[config.mk]
export PLATFORM = ihp-sg13g2
export DESIGN_NAME = link_arbiter
export DESIGN_NICKNAME = d
export VERILOG_FILES = /design/src/rtl/link_arbiter.sv
export SDC_FILE = /design/constraint.sdc
export NUM_CORES = 1
export LEC_CHECK = 0
export ABC_AREA = 1
export BUFFER_PORTS_ARGS = -buffer_cell sg13g2_buf_1
export CAP_MARGIN = 20
export CORE_UTILIZATION = 34
export DETAILED_ROUTE_END_ITERATION = 10
export PLACE_DENSITY = 0.64
export SLEW_MARGIN = 15
export SYNTH_ARGS = -nofsm -noshare
export SYNTH_HDL_FRONTEND = slang
export SYNTH_SLANG_ARGS = --single-unit
[constraint.sdc]
create_clock -name clk -period 5.5 [get_ports clk]
set_clock_uncertainty 0.05 [all_clocks]
set_input_delay 1.1 -clock clk [delete_from_list [all_inputs] [get_ports clk]]
set_output_delay 1.1 -clock clk [all_outputs]
set_load 0.01 [all_outputs]
[src/rtl/link_arbiter.sv]
// Four-channel link arbiter: one-entry buffers per channel, priority with
// round-robin tie-break and age-based promotion onto a single output link.
module link_arbiter #(
    parameter int PKT_W   = 43,
    parameter int AGE_W   = 4,
    parameter int AGE_MAX = 15
) (
    input  logic             clk,
    input  logic             rst,
    input  logic [PKT_W-1:0] channel_1_in,
    input  logic [PKT_W-1:0] channel_2_in,
    input  logic [PKT_W-1:0] channel_3_in,
    input  logic [PKT_W-1:0] channel_4_in,
    input  logic [3:0]       ch_valid,
    output logic [3:0]       ch_ready,
    input  logic             out_ready,
    output logic [PKT_W-1:0] out_data,
    output logic             out_valid,
    output logic [1:0]       grant_id,
    output logic [15:0]      pkt_count
);

    typedef enum logic {
        IDLE,
        SEND
    } state_t;

    state_t           state;
    logic [3:0]       full;
    logic [PKT_W-1:0] pbuf  [4];
    logic [PKT_W-1:0] pin   [4];
    logic [AGE_W-1:0] age   [4];
    logic [2:0]       eprio [4];
    logic [1:0]       rr_ptr;
    logic [1:0]       win;
    logic [1:0]       idx;
    logic [2:0]       best;
    logic             found;
    logic             load;
    logic [3:0]       win_mask;

    assign pin[0]   = channel_1_in;
    assign pin[1]   = channel_2_in;
    assign pin[2]   = channel_3_in;
    assign pin[3]   = channel_4_in;
    assign ch_ready = ~full;

    always_comb begin
        for (int i = 0; i < 4; i++) begin
            if (age[i] == AGE_W'(AGE_MAX))
                eprio[i] = 3'd7;
            else
                eprio[i] = pbuf[i][PKT_W-1 -: 3];
        end
    end

    // Scan from rr_ptr+1; strict '>' keeps the earliest channel on ties.
    always_comb begin
        win   = rr_ptr;
        idx   = '0;
        best  = '0;
        found = 1'b0;
        for (int k = 1; k <= 4; k++) begin
            idx = rr_ptr + 2'(k);
            if (full[idx] && (!found || eprio[idx] > best)) begin
                found = 1'b1;
                best  = eprio[idx];
                win   = idx;
            end
        end
    end

    assign load     = (|full) && (state == IDLE || out_ready);
    assign win_mask = load ? (4'b0001 << win) : 4'b0000;

    always_ff @(posedge clk or negedge rst) begin
        if (!rst) begin
            state     <= IDLE;
            full      <= '0;
            rr_ptr    <= 2'd3;
            out_data  <= '0;
            out_valid <= 1'b0;
            grant_id  <= '0;
            pkt_count <= '0;
            for (int i = 0; i < 4; i++) begin
                pbuf[i] <= '0;
                age[i]  <= '0;
            end
        end else begin
            full <= (full & ~win_mask) | (ch_valid & ~full);
            for (int i = 0; i < 4; i++) begin
                if (ch_valid[i] && !full[i]) begin
                    pbuf[i] <= pin[i];
                    age[i]  <= '0;
                end else if (load && full[i] && win != 2'(i)
                             && age[i] != AGE_W'(AGE_MAX)) begin
                    age[i] <= age[i] + AGE_W'(1);
                end
            end
            unique case (state)
                IDLE: begin
                    if (load) begin
                        out_data  <= pbuf[win];
                        grant_id  <= win;
                        rr_ptr    <= win;
                        out_valid <= 1'b1;
                        state     <= SEND;
                    end
                end
                SEND: begin
                    if (out_ready) begin
                        pkt_count <= pkt_count + 16'd1;
                        if (load) begin
                            out_data <= pbuf[win];
                            grant_id <= win;
                            rr_ptr   <= win;
                        end else begin
                            out_valid <= 1'b0;
                            state     <= IDLE;
                        end
                    end
                end
                default: state <= IDLE;
            endcase
        end
    end

endmodule

[ihp-sg13g2_excerpts/config.mk]
# From ihp-sg13g2/config.mk (excerpt)
# A value set with ?= is a default, which the design's own settings replace.
export DONT_USE_CELLS += \
sg13g2_lgcp_1 \
sg13g2_sighold \
sg13g2_slgcp_1 \
sg13g2_dfrbp_2
export CORE_MARGIN ?= 17.5
export PLACE_DENSITY ?= 0.65
export MIN_ROUTING_LAYER    ?= Metal2
export MAX_ROUTING_LAYER    ?= Metal5
[ihp-sg13g2_excerpts/tech.lef]
# From ihp-sg13g2/lef/sg13g2_tech.lef (excerpt)
LAYER Metal2
  TYPE ROUTING ;
  DIRECTION VERTICAL ;
  PITCH 0.48 ;
  WIDTH 0.20 ;
END Metal2
LAYER Metal3
  TYPE ROUTING ;
  DIRECTION HORIZONTAL ;
  PITCH 0.42 ;
  WIDTH 0.20 ;
END Metal3
LAYER Metal4
  TYPE ROUTING ;
  DIRECTION VERTICAL ;
  PITCH 0.48 ;
  WIDTH 0.20 ;
END Metal4
LAYER Metal5
  TYPE ROUTING ;
  DIRECTION HORIZONTAL ;
  PITCH 0.42 ;
  WIDTH 0.20 ;
END Metal5
# From ihp-sg13g2/lef/sg13g2_stdcell.lef (excerpt)
SITE CoreSite
  CLASS CORE ;
  SIZE 0.48 BY 3.78 ;
END CoreSite
[ihp-sg13g2_excerpts/setRC.tcl]
# From ihp-sg13g2/setRC.tcl (excerpt)
# kohm/um and pF/um, for estimates until the routed wires are extracted.
set_layer_rc -layer Metal2 -resistance 2.53519E-03 -capacitance 1.69121E-04
set_layer_rc -layer Metal3 -resistance 1.54329E-03 -capacitance 1.82832E-04
set_layer_rc -layer Metal4 -resistance 6.31424E-04 -capacitance 1.66454E-04
set_layer_rc -layer Metal5 -resistance 6.84051E-04 -capacitance 8.57431E-05
set_wire_rc -signal -resistance 2.07259E-03 -capacitance 1.73072E-04
set_wire_rc -clock -resistance 2.48603E-03 -capacitance 1.44812E-04
[ihp-sg13g2_excerpts/cells.lib]
/* Parts of the Liberty data used for synthesis and timing (excerpt, values as in the source).
   Cells: for some kinds of gate, the type with the most instances after synthesis of run 1. Some
   cells of the worst setup path after synthesis of run 1 are included. Delay tables are given for
   some arcs of that path, cut to the rows and columns near its slews and loads. Of an arc's
   conditions, only those that set its delay on the path are kept. Everything else is left out. */
/* ihp-sg13g2/lib/sg13g2_stdcell_typ_1p20V_25C.lib */
library (sg13g2_stdcell_typ_1p20V_25C) {
  delay_model : table_lookup;
  capacitive_load_unit (1,pf);
  leakage_power_unit : "1pW";
  time_unit : "1ns";
  voltage_unit : "1V";
  nom_temperature : 25;
  nom_voltage : 1.2;
  operating_conditions (sg13g2_stdcell_typ_1p20V_25C) {
    process : 1;
    temperature : 25;
    voltage : 1.2;
  }
  lu_table_template (TIMING_DELAY_7x7ds1) {
    variable_1 : input_net_transition;
    variable_2 : total_output_net_capacitance;
  }
  cell (sg13g2_dfrbpq_1) {
    area : 48.9888;
    cell_leakage_power : 510.516;
    pin (Q) {
      direction : "output";
      function : "IQ";
      max_capacitance : 0.3;
    }
    pin (CLK) {
      direction : "input";
      capacitance : 0.00276968;
    }
    pin (D) {
      direction : "input";
      capacitance : 0.00141962;
    }
    pin (RESET_B) {
      direction : "input";
      capacitance : 0.00508666;
    }
    ff (IQ,IQN) {
      clear : "RESET_B'";
      clocked_on : "CLK";
      next_state : "D";
    }
  }
  cell (sg13g2_inv_1) {
    area : 5.4432;
    pin (Y) {
      direction : "output";
      function : "!(A)";
      max_capacitance : 0.3;
      timing () {
        related_pin : "A";
        timing_sense : negative_unate;
        timing_type : combinational;
        cell_rise (TIMING_DELAY_7x7ds1) {
          index_1 ("0.0186, 0.0966");
          index_2 ("0.001, 0.0234");
          values ( \
            "0.0205647, 0.0848969", \
            "0.0398334, 0.127379" \
          );
        }
      }
    }
    pin (A) {
      direction : "input";
      capacitance : 0.00286745;
    }
  }
  cell (sg13g2_mux2_1) {
    area : 18.144;
    cell_leakage_power : 246.339;
    pin (X) {
      direction : "output";
      function : "(!S*A0)+(S*A1)";
      max_capacitance : 0.3;
    }
    pin (A0) {
      direction : "input";
      capacitance : 0.00278055;
    }
    pin (A1) {
      direction : "input";
      capacitance : 0.00288461;
    }
    pin (S) {
      direction : "input";
      capacitance : 0.00505031;
    }
  }
  cell (sg13g2_nand2_1) {
    area : 7.2576;
    pin (Y) {
      direction : "output";
      function : "!(A*B)";
      max_capacitance : 0.3;
      timing () {
        related_pin : "A";
        timing_sense : negative_unate;
        timing_type : combinational;
        cell_fall (TIMING_DELAY_7x7ds1) {
          index_1 ("0.0186, 0.0966, 0.174, 0.3294");
          index_2 ("0.001, 0.0234");
          values ( \
            "0.0301493, 0.124142", \
            "0.0529312, 0.165599", \
            "0.0657727, 0.201198", \
            "0.083334, 0.257155" \
          );
        }
      }
    }
    pin (A) {
      direction : "input";
      capacitance : 0.00288593;
    }
    pin (B) {
      direction : "input";
      capacitance : 0.00297812;
    }
  }
  cell (sg13g2_nand3_1) {
    area : 9.072;
    cell_leakage_power : 87.1848;
    pin (Y) {
      direction : "output";
      function : "!(A*B*C)";
      max_capacitance : 0.3;
    }
    pin (A) {
      direction : "input";
      capacitance : 0.00287977;
    }
    pin (B) {
      direction : "input";
      capacitance : 0.00300949;
    }
    pin (C) {
      direction : "input";
      capacitance : 0.00297917;
    }
  }
  cell (sg13g2_nand4_1) {
    area : 10.8864;
    pin (Y) {
      direction : "output";
      function : "!(A*B*C*D)";
      max_capacitance : 0.3;
      timing () {
        related_pin : "A";
        timing_sense : negative_unate;
        timing_type : combinational;
        cell_fall (TIMING_DELAY_7x7ds1) {
          index_1 ("0.0966, 0.174");
          index_2 ("0.001, 0.0234");
          values ( \
            "0.0832838, 0.269501", \
            "0.101703, 0.302745" \
          );
        }
      }
    }
    pin (A) {
      direction : "input";
      capacitance : 0.00287103;
    }
    pin (B) {
      direction : "input";
      capacitance : 0.00301034;
    }
    pin (C) {
      direction : "input";
      capacitance : 0.00302907;
    }
    pin (D) {
      direction : "input";
      capacitance : 0.00299934;
    }
  }
  cell (sg13g2_nor2b_1) {
    area : 9.072;
    cell_leakage_power : 130.258;
    pin (Y) {
      direction : "output";
      function : "!(A+!B_N)";
      max_capacitance : 0.3;
      timing () {
        related_pin : "A";
        timing_sense : negative_unate;
        timing_type : combinational;
        cell_rise (TIMING_DELAY_7x7ds1) {
          index_1 ("0.0186, 0.0966");
          index_2 ("0.001, 0.0234");
          values ( \
            "0.035322, 0.168088", \
            "0.0582541, 0.20336" \
          );
        }
      }
    }
    pin (A) {
      direction : "input";
      capacitance : 0.00292348;
    }
    pin (B_N) {
      direction : "input";
      capacitance : 0.00226593;
    }
  }
  cell (sg13g2_xnor2_1) {
    area : 14.5152;
    pin (Y) {
      direction : "output";
      function : "!(A^B)";
      max_capacitance : 0.3;
      timing () {
        related_pin : "B";
        timing_sense : positive_unate;
        timing_type : combinational;
        when : "A";
        cell_fall (TIMING_DELAY_7x7ds1) {
          index_1 ("0.0186, 0.0966, 0.174");
          index_2 ("0.001, 0.0234, 0.039");
          values ( \
            "0.0719399, 0.16319, 0.226812", \
            "0.103958, 0.197621, 0.261463", \
            "0.124748, 0.219568, 0.283388" \
          );
        }
      }
    }
    pin (A) {
      direction : "input";
      capacitance : 0.00562179;
    }
    pin (B) {
      direction : "input";
      capacitance : 0.00508831;
    }
  }
}
# Cells and area after synthesis of run 1, for the excerpt's cell types
[synth_cells_by_type]
columns = ["lib_cell", "n", "total_area_um2"]
rows = [
  ["dfrbpq_1", 257, 12590.1],
  ["nand3_1", 189, 1714.6],
  ["mux2_1", 161, 2921.2],
  ["nand2_1", 112, 812.9],
  ["nor2b_1", 87, 789.3],
  ["inv_1", 43, 234.1],
  ["xnor2_1", 14, 203.2],
  ["nand4_1", 2, 21.8],
  ["types not in the excerpt (22)", 307, 3162.3],
  ["total", 1172, 22449.4],
]

# Slew, load and delay along the worst setup path after synthesis of run 1
# No wires, ideal clock.
[synth_path_start]
kind = "input to register"
input_arrival_ns = 1.1000
[synth_arcs]
columns = ["lib_cell", "arc", "edges", "input_slew_ns", "fanout", "load_pF", "arc_delay_ns", "t_out_ns"]
rows = [
  ["nand2_1", "B->Y", "rise->fall", 0.0000, 3, 0.0109, 0.0691, 1.1691],
  ["nor2b_1", "A->Y", "fall->rise", 0.0767, 3, 0.0110, 0.1161, 1.2852],
  ["nand4_1", "A->Y", "rise->fall", 0.1160, 4, 0.0130, 0.1894, 1.4746],
  ["nor3_1", "C->Y", "fall->rise", 0.1839, 2, 0.0081, 0.1685, 1.6431],
  ["nand2_1", "A->Y", "rise->fall", 0.1606, 2, 0.0079, 0.1042, 1.7473],
  ["nor2b_1", "A->Y", "fall->rise", 0.0803, 2, 0.0081, 0.0989, 1.8462],
  ["nand2_1", "A->Y", "rise->fall", 0.0946, 2, 0.0079, 0.0870, 1.9332],
  ["nor2b_1", "A->Y", "fall->rise", 0.0686, 2, 0.0081, 0.0949, 2.0281],
  ["nand2_1", "A->Y", "rise->fall", 0.0928, 2, 0.0079, 0.0863, 2.1144],
  ["nor2b_1", "A->Y", "fall->rise", 0.0683, 2, 0.0081, 0.0948, 2.2092],
  ["nand2_1", "A->Y", "rise->fall", 0.0927, 2, 0.0079, 0.0861, 2.2953],
  ["inv_1", "A->Y", "fall->rise", 0.0682, 2, 0.0059, 0.0501, 2.3454],
  ["nand3_1", "A->Y", "rise->fall", 0.0416, 2, 0.0073, 0.0907, 2.4362],
  ["xnor2_1", "B->Y", "fall->fall", 0.0908, 1, 0.0014, 0.1034, 2.5396],
]
[synth_path_end]
t_arrival_ns = 2.5396
required_ns = 5.3270
path_slack_ns = 2.7874

==> results of run 1 <==
==> state kept, by name (all words and copies together), names as in the netlist <==
name and count:
pbuf 172, rr_ptr 2, out_data 43, state 1, full 4, age 16, out_valid 1, grant_id 2
pkt_count 16
==> cell type report <==
cell class | count | area [um2] | area share
clock buffers | 50 | 2070 | 0.0786
repair buffers | 372 | 2700 | 0.103
multi-input cells | 791 | 8700 | 0.330
inverters | 50 | 288 | 0.0109
flip-flops and latches | 257 | 12600 | 0.478
clock inverters | 1 | 5.44 | 0.000207
==> routing by layer <==
| metal | global-route usage | vias up | share of wire |
|---|---|---|---|
| Metal1 | - | 4868 | - |
| Metal5 | 0 | - | 0 |
| Metal4 | 0.00231 | 0 | 0.024 |
| Metal2 | 0.190 | 4415 | 0.51 |
| Metal3 | 0.135 | 162 | 0.46 |
==> per-stage QoR <==
stage	instance area, um2	cells	setup WS (ns)	hold slack (ns)
after floorplan	22400	1172	2.79	0.210
after global placement	24300	1470	1.78	0.222
after detailed placement	24300	1470	1.54	0.223
after CTS	26400	1521	1.51	0.232
after global routing	26400	1521	1.09	0.243
final	26400	1521	1.46	0.230
==> critical path: cells and delay by family, from the launching register on <==
family                 cells  cell delay [ns]
AOI/OAI and AO/OA          2             0.56
buffers and inverters      6             1.33
DFF                        1             0.19
and+or+nand+nor           21             1.79
==> cell families (layout without fill, tap and decap cells) <==
group | Yosys count | after routing | synth area share
AOI/OAI and AO/OA | 110 | 110 | 0.0482
xor gates and xnor gates | 22 | 22 | 0.0142
muxes | 161 | 161 | 0.130
buffers and inverters | 124 | 473 | 0.0518
and+or+nand+nor | 498 | 498 | 0.195
DFF | 257 | 257 | 0.561
==> Yosys cell counts <==
cell type / number / area share
sg13g2_buf_1: 34 / 0.011
sg13g2_nand2_2: 14 / 0.0068
sg13g2_and3_1: 2 / 0.0011
sg13g2_nor2_2: 6 / 0.0029
sg13g2_nor2b_2: 9 / 0.0051
sg13g2_nor4_1: 1 / 0.00048
sg13g2_nor2b_1: 87 / 0.035
sg13g2_buf_4: 6 / 0.0039
sg13g2_nand2_1: 112 / 0.036
sg13g2_nand4_1: 2 / 0.00097
sg13g2_mux2_1: 161 / 0.13
sg13g2_a221oi_1: 1 / 0.00065
sg13g2_inv_2: 6 / 0.0019
sg13g2_o21ai_1: 36 / 0.015
sg13g2_nand3_1: 189 / 0.076
sg13g2_xor2_1: 8 / 0.0052
sg13g2_a21o_1: 3 / 0.0017
sg13g2_a22oi_1: 4 / 0.0019
sg13g2_inv_1: 43 / 0.010
sg13g2_dfrbpq_1: 257 / 0.56
sg13g2_buf_8: 16 / 0.017
sg13g2_nor2_1: 24 / 0.0078
sg13g2_nor3_1: 3 / 0.0012
sg13g2_nand2b_1: 45 / 0.018
sg13g2_a21oi_2: 11 / 0.0071
sg13g2_nand2b_2: 4 / 0.0026
sg13g2_a21oi_1: 55 / 0.022
sg13g2_inv_4: 1 / 0.00048
sg13g2_buf_2: 18 / 0.0073
sg13g2_xnor2_1: 14 / 0.0091
==> worst min-delay path by stage <==
stage | startpoint | end | cells past startpoint
4_1_cts | pkt_count[15]$_DFFE_PN0P_ | pkt_count[15]$_DFFE_PN0P_ | 1
5_1_grt | pkt_count[15]$_DFFE_PN0P_ | pkt_count[15]$_DFFE_PN0P_ | 1
6_report | pkt_count[15]$_DFFE_PN0P_ | pkt_count[15]$_DFFE_PN0P_ | 1
2_1_floorplan | state$_DFF_PN0_ | out_valid$_DFFE_PN0P_ | 1
3_3_place_gp | state$_DFF_PN0_ | out_valid$_DFFE_PN0P_ | 1
3_5_place_dp | pkt_count[15]$_DFFE_PN0P_ | pkt_count[15]$_DFFE_PN0P_ | 1
==> run summary, run 1 <==
The antenna diode count is 0. The area growth from synthesis to layout came out at 17.4%. The number of buffer cells added on primary ports is 244.

The effective utilization at floorplan is 0.346. The wire-length estimate of the detail-placed layout is 42300 um. The horizontal die dimension came out at 292 um.

For this run, the register share of the synthesized area comes to 0.561. The reg-to-reg setup timing slack is 1.46 ns. TritonCTS built the clock tree. The area of the mapped netlist is 22400 um2. The worst path in the final design needs a cycle of 4.04 ns, including I/O delays and setup.

The detailed router put a total of 27200 um of wire on Metal2. The arrival time at the worst endpoint is 4.17 ns. Dividing the synthesized area by the synthesized cell count gives 19.2 um2. The pre-antenna-repair detailed-routing pass consisted of 4 iterations. The clock drives 257 sinks. The number of hold-slack violations in the final timing report is 0. The die area came out at 85200 um2. The via-per-instance ratio came out at 6.21. The terminus of the critical flop-to-flop path is out_data[12]$_DFFE_PN0P_. The layout net count came out at 1693.

Setup repair after global routing left no endpoint under its margin. The most critical setup path has its startpoint at rr_ptr[0]$_DFFE_PN1P_. The CTS H-tree depth is 3.

The first global-routing pass estimated 78300 um of wire. Entering global routing, the biggest net connects 9 pins. The worst setup path is launched from a register.

After detailed routing, the Metal3 layer carries 24700 um of wire. Clock tree synthesis inserted a total of 42 buffers. The library cells used most frequently in the layout, excluding fill and tap cells, are 370 x sg13g2_buf_1, 257 x sg13g2_dfrbpq_1, 189 x sg13g2_nand3_1, 161 x sg13g2_mux2_1, 112 x sg13g2_nand2_1. The number of resized instances in the post-cts repair step is 0. The clock latency on the worst-skew pair is 0.31 ns. The root buffer cell chosen for the clock tree is sg13g2_buf_8. After detailed routing, the average wire length per cell comes to 35.0 um. The initial antenna violation count is 0.

The portion of the clock cycle consumed by the worst path in the final layout came out at 0.735. The required time at the endpoint of the critical path is 5.62 ns. The number of slew-limit violations in the final report came out at 0.

The buffers inserted during post-CTS setup optimization came out at 0. The maximum fanout along the worst path came out at 8. Tap insertion was completed with 0 tapcells.

The detail route stage leaves a number of antenna-violating nets equal to 0. The I/O pin total is 245. The layout has 3957 filler cells.

The total congestion overflow after global routing is 0. The number of placement rows is 67. The max-fanout violation count is 0. The number of global-route vias before repair came to 10180. After routing, the total negative slack on setup checks comes to 0 ns. The post-synthesis cell count came out at 1172. The routability-driven placement congestion ratio is 0.516. The routed wire length is 53200 um. The slowest stage of the critical path is the sg13g2_o21ai_1 cell.

The overall via count from detail_route is 9445. The depth of the worst register-to-register path came out at 29. The detailed router finished its first iteration with 393 violations.

The count of distinct cell types in the synthesized netlist came out at 30. The number of synthesis warnings came out at 1. The maximum clock rate is 247 MHz. The startpoint identified for the worst register-to-register timing path is rr_ptr[0]$_DFFE_PN1P_.

The clock transition time at the flip-flop clock pins of the worst setup and hold paths came out at 0.03 ns. The buffer depth of the longest clock path is 3. The cts-stage hold buffer count is 0. The fraction of final layout cells with drive strength greater than 1 is 0.0677. For the pin with the worst max-slew slack, the measured transition is 0.727 ns. For this run, the slowest stage of the critical path takes 0.49 ns.

The final setup violation count came out at 0. In the routed design, unresolved DRC markers number 0. The worst setup path is captured at a register.

The fraction of the core area covered by cells at the end of the flow came out at 0.406. Synthesis produced a netlist with a net count of 1351. The library cell used most frequently in the layout, excluding fill and tap cells, is sg13g2_buf_1.

The total routing resource utilization after global routing came out at 0.0806. The total core area came out at 64900 um2. The critical path is of the reg2reg type.

The max-cap violation count came out at 0. The synthesis-stage register bit count is 257. Following the worst setup path forward leads to its endpoint at out_data[12]$_DFFE_PN0P_. The chip height is 292 um. The flow ran to the end, and the final reports show no timing, DRC or antenna violations. The worst pin sits at a relative slew slack of 0.710. The amount of wire on Metal4 after detailed routing came out at 1290 um. The min-delay analysis places its worst path in the category reg2reg.
Power of run 1 is left out: the tool's default activity adds up to more than one toggle a clock period on the data nets, which glitch-free logic cannot reach.
==> run 2: changes to the inputs <==
ABC_AREA = 0   (was 1)
clock period = 4.15 ns   (was 5.5 ns; I/O delays follow)
==> run 2 against run 1 <==
  * Utilization shrank 0.17 points
  * Register-to-register slack worse by 1.1 ns
  * Worst setup slack worse by 1.1 ns
  * Synthesized cell count fell by 11%
  * Critical path depth is 14 lower
  * Non-clock buffer count is 4 higher
  * Routed wire length fell by 2.3%
  * Highest routed layer unchanged
==> run summary, run 2 <==
In the synthesized netlist the dominant register cell turns out to be sg13g2_dfrbpq_1. The worst register-to-register path begins at age[0]$_DFFE_PN0P_. The largest area contributor in the netlist is sg13g2_dfrbpq_1. The final standard cell count with taps included and fillers excluded is 1383 (-9.1%). The end point of the critical path is out_data[23]$_DFFE_PN0P_. Clock tree synthesis selected as its root buffer the cell sg13g2_buf_8. The number of resized instances in the post-cts repair step is 0 (unchanged).

The routed wire length came out at 52000 um (-2.3%). The clock transition time at the flip-flop clock pins of the worst setup and hold paths came out at 0.03 ns (about the same). The die area was 84800 um2 (-0.51%). The synthesized area per cell is 21.5 um2 (+12%). The relative slew slack is 0.695 (-0.0150). The required time at the endpoint of the critical path is 4.28 ns (-1.34 ns). The count of distinct cell types in the synthesized netlist came out at 37 (+23%). The number of hold-slack violations in the final timing report came out at 0 (unchanged). The total congestion overflow after global routing is 0 (unchanged). The fraction of final layout cells with drive strength greater than 1 was 0.0542 (-0.0135). Ranked by flip-flop count, first place goes to pbuf. The depth of the worst register-to-register path came out at 15 (-48%). The number of slew-limit violations in the final report is 0 (unchanged). The portion of the clock cycle consumed by the worst path in the final layout came out at 0.906 (+0.171).

The half-perimeter wire length of the detailed placement result came to 41200 um (-2.6%). The cts-stage hold buffer count is 0 (unchanged). The total clock buffers created by CTS came out at 42 (unchanged). The global-route wire length before repair is 76600 um (-2.2%).

The max-fanout violation count came to 0 (unchanged). In the synthesized netlist, the cells that appear most often are 257 x sg13g2_dfrbpq_1, 227 x sg13g2_mux2_1, 95 x sg13g2_a22oi_1, 62 x sg13g2_o21ai_1, 42 x sg13g2_nand2_1. The amount of wire on Metal3 after detailed routing is 24800 um (+0.47%). The arrival time at the worst endpoint came out at 3.89 ns (-0.28 ns).

The area fraction of the dominant cell type after synthesis was 0.564 (+0.00337). The run finished with clean final reports. The post-synthesis cell count came out at 1038 (-11%). The most numerous cell type found on the critical path is sg13g2_a221oi_1. The pin slew with the least headroom to its limit was 0.764 ns (+0.0375 ns).

The buffer depth of the longest clock path came out at 3 (unchanged). The launching element of the worst setup path is age[0]$_DFFE_PN0P_. The number of placement rows is 67 (unchanged). The number of buffer cells added on primary ports is 244 (unchanged). The biggest cell delay along the critical path was 0.44 ns (-0.05 ns).

The horizontal die dimension came out at 291 um (-0.26%). The number of optimization iterations in the first detailed-route pass was 4 (unchanged). The initial antenna violation count came out at 0 (unchanged). The count of clock tree sinks is 257 (unchanged). The chip height came to 291 um (-0.26%). The buffers inserted during post-CTS setup optimization came out at 0 (unchanged). The reg-to-reg setup timing slack came out at 0.39 ns (-1.07 ns). The post-route minimum period is 3.76 ns (-0.281 ns). Walking the worst path, the cells encountered are nand4_1 > a221oi_1 > or2_2 > o21ai_1 > a221oi_1 > nor2_2 > nor4_2 > a21o_2 > a21oi_2 > a221oi_1 > buf_1 > buf_1 > mux2_1 > a22oi_1 > o21ai_1. The number of global-route vias before repair came out at 10007 (-1.7%). Leaving out fill and tap cells, the most frequent cell in the layout is sg13g2_buf_1. The maximum fanout along the worst path came to 7 (-1). STA classifies the critical path endpoint as a register. The final routed wire length divided by cell count came out at 37.6 um (+7.4%).

In this run the critical register-to-register path is captured at out_data[23]$_DFFE_PN0P_. The library cells used most frequently in the layout, excluding fill and tap cells, are 367 x sg13g2_buf_1, 257 x sg13g2_dfrbpq_1, 227 x sg13g2_mux2_1, 95 x sg13g2_a22oi_1, 62 x sg13g2_o21ai_1. The startpoint class of the critical path is a register. The CTS H-tree depth is 3 (unchanged).

The Metal2 wire length came to 26000 um (-4.4%). The starting DRC count in detailed routing is 476 (+21%). Among all stages on the critical path, the largest delay is contributed by sg13g2_a221oi_1.

The I/O pin total is 245 (unchanged). The effective utilization at floorplan was 0.344 (-0.00137). The DRC violation count after routing is 0 (unchanged). Setup repair after global routing left no endpoint under its margin. The number of flip-flops in the largest register came out at 172 (unchanged). In the post-synthesis netlist, the biggest area contributors are sg13g2_dfrbpq_1 56%, sg13g2_mux2_1 18%, sg13g2_a22oi_1 4.6%, sg13g2_o21ai_1 2.5%, sg13g2_a21oi_1 1.4%. In the final layout, the registers with the most flip-flops are pbuf: 172 flops, out_data: 43 flops. The max-cap violation count came out at 0 (unchanged).

The maximum clock rate came out at 266 MHz (+7.5%). The layout net count is 1555 (-8.2%). The type of the worst min-delay path is reg2reg. The post-synthesis sequential area ratio came out at 0.564 (+0.00337).

The sum of negative setup slack is 0 ns (unchanged). The synthesized net count came out at 1217 (-9.9%). The via-per-instance ratio came out at 6.65 (+7.1%).

The area of the mapped netlist was 22300 um2 (-0.58%). By instance count, the leading cell after synthesis is sg13g2_dfrbpq_1. The antenna diode count came out at 0 (unchanged). The tap cell count was 0 (unchanged). The total routing resource utilization after global routing is 0.0793 (-0.00128).

The clock latency on the worst-skew pair is 0.31 ns (about the same). The overall via count from detail_route was 9194 (-2.7%). The remaining antenna violation count is 0 (unchanged). The final setup violation count came out at 0 (unchanged). The amount of wire on Metal4 after detailed routing is 1130 um (-13%). The total core area is 64800 um2 (-0.19%).

The synthesis-stage register bit count is 257 (unchanged). The area growth from synthesis to layout is 17.4% (about the same). The number of synthesis warnings came out at 1 (unchanged). The maximum number of pins on one net before global-route repair came to 9 (unchanged). The routability-driven placement congestion ratio is 0.573 (+11%). TritonCTS built the clock tree. The placed cell count is 1332 (-9.4%). The worst setup path is of the reg2reg kind.
## run 2: worst max-delay path: cells and delay by family (launching register included)
kind,cells,cell delay [ns]
AND/OR/NAND/NOR,4,0.85
multiplexers,1,0.22
flip-flops,1,0.23
AO/OA/AOI/OAI,8,1.73
buffers and inverters,2,0.55
## run 2: area by class of cell
| cell class | instances | area (um2) |
|---|---|---|
| clock buffer | 50 | 2070 |
| clock inverter | 1 | 5.44 |
| fill | 3841 | 38600 |
| inverter | 36 | 200 |
| multi-input combinational | 663 | 8570 |
| sequential | 257 | 12600 |
| timing repair buffer | 376 | 2760 |
## run 2: worst min path at each step
stage	from	to	slack (ns)	depth (start not counted)
global placement	pkt_count[15]$_DFFE_PN0P_	pkt_count[15]$_DFFE_PN0P_	0.21	1
detailed placement	pkt_count[15]$_DFFE_PN0P_	pkt_count[15]$_DFFE_PN0P_	0.22	1
finish	pkt_count[15]$_DFFE_PN0P_	pkt_count[15]$_DFFE_PN0P_	0.23	1
CTS	pkt_count[15]$_DFFE_PN0P_	pkt_count[15]$_DFFE_PN0P_	0.23	1
floorplan	state$_DFF_PN0_	out_valid$_DFFE_PN0P_	0.22	1
global route	pkt_count[15]$_DFFE_PN0P_	pkt_count[15]$_DFFE_PN0P_	0.24	1
## run 2: routing by layer
layer,track usage,up-vias,part of all wire
Metal1,-,4658,-
Metal2,0.185,4343,0.50
Metal3,0.136,193,0.48
Metal4,0.000857,0,0.022
Metal5,0,-,0
## run 2: logic make-up (layout without fill, tap and decap cells)
family | after synthesis | in the layout | share of synthesized area
AND/OR/NAND/NOR | 186 | 186 | 0.0768
AO/OA/AOI/OAI | 228 | 228 | 0.108
multiplexers | 227 | 227 | 0.185
buffers and inverters | 118 | 463 | 0.0520
flip-flops | 257 | 257 | 0.564
XOR/XNOR | 22 | 22 | 0.0143
## run 2: stage by stage
stage	hold slack (ns)	util	area, um2	setup slack, ns
floorplan	0.220	-	22300	1.55
global placement	0.214	0.372	24100	0.557
detailed placement	0.224	0.372	24100	0.415
CTS	0.232	0.404	26200	0.395
global route	0.235	0.404	26200	0.120
finish	0.228	0.404	26200	0.388
Power of run 2 is left out for the same reason.
==> run 3: changes to the inputs <==
ABC_CLOCK_PERIOD_IN_PS = 4150   (was not set)
RECOVER_POWER = 25   (was not set)
==> run 3 against run 2 <==
  * Final cell count unchanged
  * Register-to-register slack about the same
  * Hold slack unchanged
  * Critical path depth unchanged
  * Routed wire length hardly changed
  * Sequential share of layout area about the same
  * Design area about the same
  * Utilization is essentially flat
  * Critical path type unchanged
  * Highest routed layer unchanged
==> run summary, run 3 (synthesis results as in run 2) <==
The flow ran to the end, and the final reports show no timing, DRC or antenna violations. The clock latency on the worst-skew pair is 0.31 ns (about the same). The critical path's slowest cell is sg13g2_a221oi_1. The remaining antenna violation count came to 0 (unchanged). The worst path setup slack after routing came out at 0.389 ns (+0.000379 ns). The number of filler instances in the final layout is 3841 (unchanged). The chip height is 291 um (unchanged). The total core area is 64800 um2 (unchanged). The total routing resource utilization after global routing is 0.0793 (unchanged). The DRC violation count after routing is 0 (unchanged). The horizontal die dimension came to 291 um (unchanged).

The clock transition time at the flip-flop clock pins of the worst setup and hold paths is 0.03 ns (about the same). The global-route wire length before repair is 76600 um (unchanged). The post-route minimum period is 3.76 ns (-0.000379 ns). The area taken by multi-input logic gates came out at 8570 um2 (unchanged). The tap cell count came out at 0 (unchanged). The start of the worst register-to-register path is age[0]$_DFFE_PN0P_. The startpoint class of the critical path is a register. The final setup violation count came out at 0 (unchanged).

The initial antenna violation count was 0 (unchanged). The startpoint identified for the worst hold timing path is pkt_count[15]$_DFFE_PN0P_. The number of slew-limit violations in the final report came to 0 (unchanged). The amount of wire on Metal3 after detailed routing came out at 24800 um (about the same). The buffer depth of the longest clock path is 3 (unchanged).

The number of global-route vias before repair is 10007 (unchanged). The die area was 84800 um2 (unchanged). The amount of wire on Metal4 after detailed routing came out at 1070 um (-5.5%). CTS placed an instance of sg13g2_buf_8 at the clock tree root. The max-cap violation count was 0 (unchanged). The Metal2 wire length is 26000 um (+0.17%). In the final layout, the registers with the most flip-flops are pbuf: 172 flops, out_data: 43 flops. The layout net count came out at 1555 (unchanged). The placement-stage worst setup slack is 0.415 ns (unchanged). The pin slew with the least headroom to its limit was 0.764 ns (+0.0000160 ns). The required time at the endpoint of the critical path was 4.28 ns (about the same). The maximum clock rate is 266 MHz (about the same). The fraction of final layout cells with drive strength greater than 1 came out at 0.0535 (-0.000723).

The register area came to 12600 um2 (unchanged). The antenna diode count came to 0 (unchanged). The routed wire length is 51900 um (about the same). The max-fanout violation count is 0 (unchanged). The number of flip-flops in the largest register is 172 (unchanged).

The terminus of the critical flop-to-flop path is out_data[23]$_DFFE_PN0P_. The number of optimization iterations in the first detailed-route pass is 4 (unchanged). The total congestion overflow after global routing is 0 (unchanged). The relative slew slack is 0.695 (about the same). Leaving out fill and tap cells, the most frequent cell in the layout is sg13g2_buf_1. Traced cell by cell, the critical path runs through nand4_1 > a221oi_1 > or2_2 > o21ai_1 > a221oi_1 > nor2_2 > nor4_2 > a21o_2 > a21oi_2 > a221oi_1 > buf_1 > buf_1 > mux2_1 > a22oi_1 > o21ai_1.

The buffers inserted during post-CTS setup optimization was 0 (unchanged). The maximum fanout along the worst path came out at 7 (unchanged). The total clock buffers created by CTS came to 42 (unchanged).

The reg-to-reg setup timing slack is 0.39 ns (about the same). The worst setup path category is reg2reg. The via-per-instance ratio came to 6.64 (-0.12%).

Counting flops per register, the top entry is pbuf. The effective utilization at floorplan is 0.344 (unchanged). The number of buffer cells added on primary ports came out at 244 (unchanged). The number of cells on the worst hold path came out at 1 (unchanged). The number of placement rows came out at 67 (unchanged). The most frequent cell on the critical path is sg13g2_a221oi_1.

The half-perimeter wire length of the detailed placement result came to 41200 um (unchanged). The starting DRC count in detailed routing came out at 484 (+1.7%). The depth of the worst register-to-register path is 15 (unchanged). The cts-stage hold buffer count is 0 (unchanged). The count of clock tree sinks is 257 (unchanged).

The number of resized instances in the post-cts repair step is 0 (unchanged). The area growth from synthesis to layout came to 17.4% (about the same). The worst hold path endpoint is pkt_count[15]$_DFFE_PN0P_. The TritonCTS clock tree is done.

The portion of the clock cycle consumed by the worst path in the final layout came out at 0.906 (about the same). The sum of negative setup slack came out at 0 ns (unchanged). The min-delay analysis places its worst path in the category reg2reg. The I/O pin total came out at 245 (unchanged). Leaving out fill and tap cells, the most frequent cells in the layout are 368 x sg13g2_buf_1, 257 x sg13g2_dfrbpq_1, 227 x sg13g2_mux2_1, 95 x sg13g2_a22oi_1, 62 x sg13g2_o21ai_1. The arrival time at the worst endpoint is 3.89 ns (about the same). The biggest cell delay along the critical path came out at 0.44 ns (about the same). The CTS H-tree depth is 3 (unchanged). The number of hold-slack violations in the final timing report came out at 0 (unchanged). The routability-driven placement congestion ratio is 0.573 (unchanged). The maximum number of pins on one net before global-route repair is 9 (unchanged).

The overall via count from detail_route is 9183 (-0.12%). The final routed wire length divided by cell count came out at 37.6 um (about the same). Setup repair after global routing left no endpoint under its margin. The endpoint class of the critical path is a register.
-- run 3: cell count changes in the layout (fill, tap and decap cells not counted) --
| cell | change |
|---|---|
| sg13g2_buf_2 | -1 |
| sg13g2_buf_1 | +1 |
-- run 3: final cells by class --
class,count,share of cell area
inverter,36,0.00762
clock inverter,1,0.000208
timing repair buffer,376,0.105
multi-input combinational,663,0.327
sequential,257,0.481
clock buffer,50,0.0791
-- run 3: worst max-delay path: cells and delay by family (launching register included) --
| family | cells | cell delay, ns |
|---|---|---|
| AO/OA/AOI/OAI | 8 | 1.72 |
| AND/OR/NAND/NOR | 4 | 0.85 |
| buffers and inverters | 2 | 0.55 |
| flip-flops | 1 | 0.23 |
| multiplexers | 1 | 0.22 |
-- run 3: how the worst max path moves through the flow --
stage,start,endpoint,slack (ns),cells past startpoint
global placement,age[0]$_DFFE_PN0P_,age[14]$_DFFE_PN0P_,0.56,15
detailed placement,age[0]$_DFFE_PN0P_,out_data[3]$_DFFE_PN0P_,0.42,15
CTS,age[0]$_DFFE_PN0P_,out_data[3]$_DFFE_PN0P_,0.40,15
global route,age[0]$_DFFE_PN0P_,out_data[24]$_DFFE_PN0P_,0.12,15
floorplan,age[5]$_DFFE_PN0P_,out_data[41]$_DFFE_PN0P_,1.55,19
finish,age[0]$_DFFE_PN0P_,out_data[23]$_DFFE_PN0P_,0.39,15
-- run 3: layer usage --
| metal | vias to the layer above | track usage | share of wire |
|---|---|---|---|
| Metal2 | 4339 | 0.185 | 0.50 |
| Metal5 | - | 0 | 0 |
| Metal4 | 0 | 0.000857 | 0.021 |
| Metal3 | 186 | 0.136 | 0.48 |
| Metal1 | 4658 | - | - |
-- run 3: metrics by stage --
| stage | cells | utilization | hold WS (ns) | cell area [um2] |
|---|---|---|---|---|
| 6_report | 1383 | 0.404 | 0.228 | 26200 |
| 5_1_grt | 1383 | 0.404 | 0.235 | 26200 |
| 4_1_cts | 1383 | 0.404 | 0.232 | 26200 |
| 3_5_place_dp | 1332 | 0.372 | 0.224 | 24100 |
| 3_3_place_gp | 1332 | 0.372 | 0.214 | 24100 |
| 2_1_floorplan | 1038 | - | 0.220 | 22300 |
Power of run 3 is left out for the same reason.
